### src/rtl/fetch_unit_if.sv
// ---------------------------------------------------------------------------
// fetch_unit_if
//
// Bundles the signals of the instruction fetch stage into one interface:
//   - Instruction memory request and response:
//     imem_req, imem_addr, imem_gnt, imem_rvalid, imem_rdata
//   - Redirect input from branch/jump resolution:
//     redirect, redirect_pc
//   - Valid/ready hand-off toward decode:
//     out_valid, out_ready, instruct, typ, pc_out
//   - Misaligned-redirect flag:
//     fault
//
// Modports:
//   master - the fetch unit side. It drives the requests and the decode outputs.
//   slave  - the environment side (memory, branch unit and decode).
// ---------------------------------------------------------------------------
interface fetch_unit_if;
    logic        imem_req;
    logic [31:0] imem_addr;
    logic        imem_gnt;
    logic        imem_rvalid;
    logic [31:0] imem_rdata;

    logic        redirect;
    logic [31:0] redirect_pc;

    logic        out_valid;
    logic        out_ready;
    logic [31:0] instruct;
    logic [6:0]  typ;
    logic [31:0] pc_out;

    logic        fault;

    modport master (
        output imem_req, imem_addr,
        input  imem_gnt, imem_rvalid, imem_rdata,
        input  redirect, redirect_pc,
        output out_valid, instruct, typ, pc_out,
        input  out_ready,
        output fault
    );

    modport slave (
        input  imem_req, imem_addr,
        output imem_gnt, imem_rvalid, imem_rdata,
        output redirect, redirect_pc,
        input  out_valid, instruct, typ, pc_out,
        output out_ready,
        input  fault
    );
endinterface

### src/rtl/fetch_unit.sv
// ---------------------------------------------------------------------------
// fetch_unit
//
// Instruction fetch stage of the RISC-V single-cycle core.
//   - Holds the program counter.
//   - Issues one word request at a time to instruction memory.
//   - Captures the returned word.
//   - Hands the word and its PC to decode through a valid/ready handshake.
//   - On a redirect, loads a new PC and discards any stale in-flight response.
//
// Parameters:
//   RESET_PC - PC loaded on reset. It must be word-aligned.
//
// Ports:
//   clk - system clock. All state changes on the rising edge.
//   rst - asynchronous, active-high reset.
//   bus - fetch_unit_if.master, which carries:
//         imem_*   memory request and response
//         redirect redirect pulse and target PC
//         out_*    decode handshake, with instruct, typ and pc_out
//         fault    misaligned-redirect flag
//
// Optional feature, enabled by defining the macro FETCH_ALIGN_CHECK_EN:
//   - A redirect to a misaligned target parks the unit in a FAULT state.
//   - The unit leaves FAULT only on reset or on an aligned redirect.
//   - Without the macro, the low two bits of the target are forced to zero
//     and fault is tied low.
// ---------------------------------------------------------------------------
module fetch_unit #(
    parameter logic [31:0] RESET_PC = 32'h0000_0000
) (
    input  logic         clk,
    input  logic         rst,
    fetch_unit_if.master bus
);

    typedef enum logic [1:0] {
        ST_FETCH = 2'd0,
        ST_WAIT  = 2'd1,
        ST_HOLD  = 2'd2
`ifdef FETCH_ALIGN_CHECK_EN
        , ST_FAULT = 2'd3
`endif
    } state_t;

    state_t      state_q, state_d;
    logic [31:0] pc_q, pc_d;
    logic [31:0] req_addr_q, req_addr_d;   // address of the outstanding request
    logic        discard_q, discard_d;     // the next response is stale
    logic [31:0] instruct_q, instruct_d;
    logic [31:0] pc_out_q, pc_out_d;
    logic [31:0] target;

    assign target = {bus.redirect_pc[31:2], 2'b00};

`ifdef FETCH_ALIGN_CHECK_EN
    logic misaligned;
    assign misaligned = (bus.redirect_pc[1:0] != 2'b00);
`else
    logic unused_target_lsbs;
    assign unused_target_lsbs = ^bus.redirect_pc[1:0];
`endif

    // Outputs follow directly from the registered state.
    assign bus.imem_req  = (state_q == ST_FETCH) && !rst;
    assign bus.imem_addr = pc_q;
    assign bus.out_valid = (state_q == ST_HOLD);
    assign bus.instruct  = instruct_q;
    assign bus.typ       = instruct_q[6:0];
    assign bus.pc_out    = pc_out_q;
`ifdef FETCH_ALIGN_CHECK_EN
    assign bus.fault     = (state_q == ST_FAULT);
`else
    assign bus.fault     = 1'b0;
`endif

    // NOTE: every next-state value is first defaulted to its current value.
    // Without these defaults, a path that leaves one unassigned would infer a latch.
    always_comb begin
        state_d    = state_q;
        pc_d       = pc_q;
        req_addr_d = req_addr_q;
        discard_d  = discard_q;
        instruct_d = instruct_q;
        pc_out_d   = pc_out_q;

        if (bus.redirect) begin
`ifdef FETCH_ALIGN_CHECK_EN
            if (misaligned) begin
                state_d = ST_FAULT;
                pc_d    = bus.redirect_pc;
                // Remember whether a response is still owed by the memory.
                // That response must not be taken as the first word after recovery.
                unique case (state_q)
                    ST_FETCH: discard_d = bus.imem_gnt;
                    ST_WAIT:  discard_d = !bus.imem_rvalid;
                    ST_FAULT: discard_d = discard_q && !bus.imem_rvalid;
                    default:  discard_d = 1'b0;
                endcase
            end else
`endif
            begin
                pc_d    = target;
                state_d = ST_FETCH;
                unique case (state_q)
                    ST_FETCH: begin
                        // A request granted in this cycle now targets the old PC.
                        if (bus.imem_gnt) begin
                            state_d   = ST_WAIT;
                            discard_d = 1'b1;
                        end
                    end
                    ST_WAIT: begin
                        if (bus.imem_rvalid) begin
                            discard_d = 1'b0;
                        end else begin
                            state_d   = ST_WAIT;
                            discard_d = 1'b1;
                        end
                    end
`ifdef FETCH_ALIGN_CHECK_EN
                    ST_FAULT: discard_d = discard_q && !bus.imem_rvalid;
`endif
                    default: ;
                endcase
            end
        end else begin
            unique case (state_q)
                ST_FETCH: begin
                    if (bus.imem_gnt) begin
                        req_addr_d = pc_q;
                        state_d    = ST_WAIT;
                    end
                end
                ST_WAIT: begin
                    if (bus.imem_rvalid) begin
                        if (discard_q) begin
                            discard_d = 1'b0;
                            state_d   = ST_FETCH;
                        end else begin
                            instruct_d = bus.imem_rdata;
                            pc_out_d   = req_addr_q;
                            state_d    = ST_HOLD;
                        end
                    end
                end
                ST_HOLD: begin
                    if (bus.out_ready) begin
                        pc_d    = pc_q + 32'd4;
                        state_d = ST_FETCH;
                    end
                end
`ifdef FETCH_ALIGN_CHECK_EN
                ST_FAULT: begin
                    if (bus.imem_rvalid) discard_d = 1'b0;
                end
`endif
                default: state_d = ST_FETCH;
            endcase
        end
    end

    // NOTE: sequential state uses non-blocking assignments only.
    // All registers then update together on the edge, with no ordering races.
    always_ff @(posedge clk or posedge rst) begin
        if (rst) begin
            state_q    <= ST_FETCH;
            pc_q       <= RESET_PC;
            req_addr_q <= '0;
            discard_q  <= 1'b0;
            // NOTE: the output data registers are reset along with the control state.
            // Decode therefore never observes X on instruct/pc_out.
            instruct_q <= '0;
            pc_out_q   <= '0;
        end else begin
            state_q    <= state_d;
            pc_q       <= pc_d;
            req_addr_q <= req_addr_d;
            discard_q  <= discard_d;
            instruct_q <= instruct_d;
            pc_out_q   <= pc_out_d;
        end
    end

endmodule

### src/flat_wrapper.sv
// flat-port wrapper written by rule: the top's interface ports become plain ports
module fetch_unit_flat 
#(
    parameter logic [31:0] RESET_PC = 32'h0000_0000
)
  (clk, rst, bus_imem_req, bus_imem_addr, bus_imem_gnt, bus_imem_rvalid, bus_imem_rdata, bus_redirect, bus_redirect_pc, bus_out_valid, bus_instruct, bus_typ, bus_pc_out, bus_out_ready, bus_fault);
  fetch_unit_if bus_i ();
  input  logic clk;
  input  logic rst;
  output wire logic [$bits(bus_i.imem_req)-1:0] bus_imem_req;
  output wire logic [$bits(bus_i.imem_addr)-1:0] bus_imem_addr;
  input wire logic [$bits(bus_i.imem_gnt)-1:0] bus_imem_gnt;
  input wire logic [$bits(bus_i.imem_rvalid)-1:0] bus_imem_rvalid;
  input wire logic [$bits(bus_i.imem_rdata)-1:0] bus_imem_rdata;
  input wire logic [$bits(bus_i.redirect)-1:0] bus_redirect;
  input wire logic [$bits(bus_i.redirect_pc)-1:0] bus_redirect_pc;
  output wire logic [$bits(bus_i.out_valid)-1:0] bus_out_valid;
  output wire logic [$bits(bus_i.instruct)-1:0] bus_instruct;
  output wire logic [$bits(bus_i.typ)-1:0] bus_typ;
  output wire logic [$bits(bus_i.pc_out)-1:0] bus_pc_out;
  input wire logic [$bits(bus_i.out_ready)-1:0] bus_out_ready;
  output wire logic [$bits(bus_i.fault)-1:0] bus_fault;
  assign bus_imem_req = bus_i.imem_req;
  assign bus_imem_addr = bus_i.imem_addr;
  assign bus_i.imem_gnt = bus_imem_gnt;
  assign bus_i.imem_rvalid = bus_imem_rvalid;
  assign bus_i.imem_rdata = bus_imem_rdata;
  assign bus_i.redirect = bus_redirect;
  assign bus_i.redirect_pc = bus_redirect_pc;
  assign bus_out_valid = bus_i.out_valid;
  assign bus_instruct = bus_i.instruct;
  assign bus_typ = bus_i.typ;
  assign bus_pc_out = bus_i.pc_out;
  assign bus_i.out_ready = bus_out_ready;
  assign bus_fault = bus_i.fault;
  fetch_unit #(.RESET_PC(RESET_PC)) u_core (.clk(clk), .rst(rst), .bus(bus_i));
endmodule
### config.mk
export PLATFORM = asap7
export DESIGN_NAME = fetch_unit_flat
export DESIGN_NICKNAME = d
export VERILOG_FILES = /design/src/rtl/fetch_unit_if.sv /design/src/rtl/fetch_unit.sv /design/src/flat_wrapper.sv
export SDC_FILE = /design/constraint.sdc
export NUM_CORES = 1
export LEC_CHECK = 0
export ABC_AREA = 1
export BUFFER_PORTS_ARGS = -buffer_cell BUFx4_ASAP7_75t_R
export CAP_MARGIN = 0
export CORE_ASPECT_RATIO = 1.5
export CORE_MARGIN = 2.5
export CORE_UTILIZATION = 49
export CORNER = TC
export DETAILED_ROUTE_END_ITERATION = 10
export PLACE_DENSITY = 0.78
export SLEW_MARGIN = 40
export SYNTH_ARGS = -nofsm -noshare
export SYNTH_HDL_FRONTEND = slang
export SYNTH_SLANG_ARGS = --single-unit
### constraint.sdc
# times in ps, capacitances in fF
create_clock -name clk -period 1445 [get_ports clk]
set_clock_uncertainty 15 [all_clocks]
set_input_delay 216.75 -clock clk [delete_from_list [all_inputs] [get_ports clk]]
set_output_delay 216.75 -clock clk [all_outputs]
set_load 1 [all_outputs]
After elaboration in Yosys (flattened, before gate mapping) --
Index checks and enable logic that the tools add are counted.
Operators by class: add/subtract/negate cells 1, multipliers 0, divide/modulo/power cells 0, order comparisons 0, eq/ne operators 6, shifts and indexed selects 0, mux-type cells 18, bitwise gates (word level) 2, reductions and logical operators 13
Operators with widths (count):
- 2-to-1 mux 32 bit | 3
- adder 32 x 3 -> 32 bit (second input constant) | 1
- 2-to-1 mux 2 bit | 5
- nonzero test 2 bit | 5
- inequality test 3 bit (second input constant) | 3
- AND reduction 4 bit | 2
- 2-to-1 mux 1 bit | 7
- one-hot mux 2 bit (3 select lines) | 1
- AND reduction 3 bit | 2
- one-hot mux 2 bit (2 select lines) | 1
- inequality test 3 x 2 -> 1 bit (second input constant) | 1
- equality test 2 x 1 -> 1 bit (second input constant) | 1
- equality test 2 bit (second input constant) | 1
- logical NOT 2 bit | 1
- NOT 1 bit | 2
- one-hot mux 1 bit (2 select lines) | 1
- AND reduction 2 bit | 1
- logical AND 1 bit | 1
- logical NOT 1 bit | 1
Word-level totals: flip-flop bits (word level) 131, latch bits 0, memory bits (writable) 0, ROM bits 0, bits of input ports 70, logic and storage cells 46, memories kept 0

Logic depth before layout (Yosys ltp) --
word-level depth 4, mapped depth 9, mapped depth without buffers 8

Worst setup path after synthesis --
OpenSTA, ideal clock, no wires.
kind input -> output, start point in rst, end point out bus_imem_req, data arrival time 686.8 ps, required time 1213.2 ps, setup slack 526.5 ps, stages on the path 2, buffers on the path 0, cell sequence INVx1 AND3x1
On the way: longest elaborated chain between the ends 2
RTL lines:
- start, declared | line flat_wrapper.sv:9 | input logic rst;
- logical NOT 1 bit | line fetch_unit.sv:65 | assign bus.imem_req = (state_q == ST_FETCH) && !rst;
- logical AND 1 bit | line fetch_unit.sv:65
- end, declared | line flat_wrapper.sv:10 | output wire logic [$bits(bus_i.imem_req)-1:0] bus_imem_req;
Every way passes these cells.

Final worst setup path --
Same ends and word-level chain as after synthesis.

==> out/metrics.cfg <==
[outcome]
status=finished, final reports clean

[final_layout]
final_nets=1043
layout.area.seq_um2=47.4
drive_above_1_share_pct=29.2
diodes=0
area_growth_pct=30.0
fin_area_um2=126
multi_input_area_um2=38.4
n_fill_cell=1035

[cts]
clkSinkCount=125
clockRootBuffer=BUFx4
cts_resized=0
cts.htree.levels=4
cts_hold_buf=0
clkLatencyLatePin_ps=85
cts_tree=built
cts_made_buffers=17
clk_pin_slew_ps=15
clock_path_buffers=2
postCtsSetupRepairBufs=0

[global_route]
grtUsagem3_pct=14.2
overflow=0
m4_usage_pct=3.51
grt_pass1_vias=6150
grt_pass1_wl_mm=3.31
grt_max_degree=82
globalRoute.busiestLayer=M3
gr-usage-all-layers_pct=7.16
m2_usage_pct=13.8

[synthesis]
synthArstFlopShare_pct=100
yosys.cell_types.count=37
netlist_instances=690
yosys.area_share.xor_xnor_pct=1.66
yosys.area.top_type=DFFASRHQNx1
syn-cell-area_um2=97.2
synth_comb_area_leader=compound AO/OA/AOI/OAI gates
ys_ff_latch=125
yosys-top-cells-count=NOR2x1 (127), DFFASRHQNx1 (125), INVx1 (125)
yosysMostFrequentCell=NOR2x1
seq_area_frac_synth_pct=48.7
avgSynthCellArea_um2=0.141
synth-adder-area-share_pct=0
synthTopCellsByArea=DFFASRHQNx1 (49%), NOR2x1 (11%), AO21x1 (6.3%), INVx1 (5.6%), NAND2x1 (4.5%)
synth_compound_area_share_pct=18.9
synth_top_area_share_pct=48.7
yosys_warnings=1
ys.flop_type=DFFASRHQNx1
synth-simple-area-share_pct=18.9

[floorplanning]
die_width_um=16.5
die_area_um2=367
num_rows=63
core_um2=195
io_pins=176
initial_core_util_pct=49.9
die_y_um=22.3

[timing]
setup-violations-final=0
finalSetupTns_ps=0
hold_ws_ps=42.0
max_freq_mhz=1660
final_max_slew_viol_count=0
hold_viol=0
worst_slew_pin_slew_ps=138
fin_crit_sh_pct=41.7
slew_headroom_pct=56.9
rsz0062_at_grt=no
period_needed_ps=603

[setup_path]
cp_cell_sequence=BUFx4 -> INVx4 -> AND3x1 -> BUFx4
cp-start-kind=primary input
cp_data_required_time_ps=1213
end_kind=primary output
cp_slowest_cell=AND3x1
worstRegToRegCells=8
cp_data_arrival_time_ps=371
crit_fanout=46
max_stage_delay_ps=44
worst_path_most_repeated_cell=BUFx4
crit_type=in2out

[placed_design]
io_buffers=168
finalWeightedCongestion=0.529
postPlaceCellArea_um2=120
dp_hpwl_mm=1.69

[drt]
drtAntennaViolNets=0
routed-wl-m3_mm=1.02
num_vias=6503
drt_wl_total_mm=2.14
viasPerCell=5.85
detail_route.wl_per_cell_um=1.92
route.detailed.drc=0
dr.first_iter.drc_count=159
first_pass_iters=4
drt-m2-wl_um=717
dr_wl_m4_um=241

[run]
drv_cap=0

[min_path]
min_delay_path_depth=1
hp-class=reg2reg

[power]
vdd_ir_drop_max_uv=1270
p_leak_nw=88.4
power-per-cell-area_nw_per_um2=3610

[critical path: cells and delay by family]
family | cells | cell delay, ps
buf+inv | 3 | 82
simple gates | 1 | 44
[power breakdown]
| group | switching, mW | total, mW | leakage, nW | internal, mW |
|---|---|---|---|---|
| logic | 0.0667 | 0.167 | 58.7 | 0.0998 |
| registers | 0.0263 | 0.174 | 21.5 | 0.148 |
| clock network | 0.0420 | 0.116 | 8.13 | 0.0741 |
[logic make-up (layout without fill, tap and decap cells)]
logic type	count (synthesis)	in the layout
flops	125	125
compound gates	176	176
buf+inv	174	342
simple gates	203	203
other cells	2	130
xor+xnor	10	10
[layer usage]
layer / vias up / share of wire, %
M7: - / 0
M6: 0 / 0
M5: 0 / 7.4
M4: 115 / 11
M3: 341 / 48
M2: 3492 / 34
M1: 2555 / -
[flip-flops by register name (all words and copies together) (netlist names)]
signal,flops
u_core.bus.imem_addr,30
u_core.bus.instruct,32
u_core.bus.pc_out,30
u_core.discard_q,1
u_core.req_addr_q,30
u_core.state_q,2
[final timing paths]
path / endpoint / from / slack, ps
max: bus_imem_req / rst / 842
min: u_core.discard_q / u_core.discard_q / 42
max reg2reg: u_core.bus.instruct[2] / u_core.state_q[0] / 1052
max in group asynchronous: u_core.bus.instruct[1] / rst / 1091
min reg2reg: u_core.discard_q / u_core.discard_q / 42
min in group asynchronous: u_core.bus.instruct[23] / rst / 138
[cells in the final DEF (no fill, tap or decap), drive strengths merged, types with 10 or more instances in the layout]
master,Yosys,routed
XOR2,10,10
AOI22,10,10
INV,132,138
NAND2,55,55
AO22,14,14
OA21,12,12
NOR2,130,130
AO21,103,103
OAI21,30,30
BUF,42,204
TIEHI,1,125
DFFASRHQN,125,125
[layout make-up]
| type | instances | area share, % |
|---|---|---|
| flip-flops and latches | 125 | 37.5 |
| multi-input cells | 389 | 30.4 |
| repair buffers | 178 | 15.4 |
| inverters | 132 | 4.83 |
| tie cells | 130 | 4.50 |
| clock buffers | 26 | 4.05 |
| well taps | 126 | 2.91 |
| clock inverters | 6 | 0.381 |
[through the flow]
| step | total power, mW | setup WS, ps | std cells | util (%) |
|---|---|---|---|---|
| 6_report | 0.457 | 842 | 1112 | 64.9 |
| 3_5_place_dp | 0.344 | 832 | 1077 | 61.5 |
| 4_1_cts | 0.461 | 852 | 1109 | 64.4 |
| 3_3_place_gp | 0.341 | 714 | 1073 | 61.0 |
| 5_1_grt | 0.475 | 838 | 1112 | 64.9 |
| 2_1_floorplan | 0.278 | 526 | 818 | - |
Note: power is estimated with default switching activity, not from simulation.
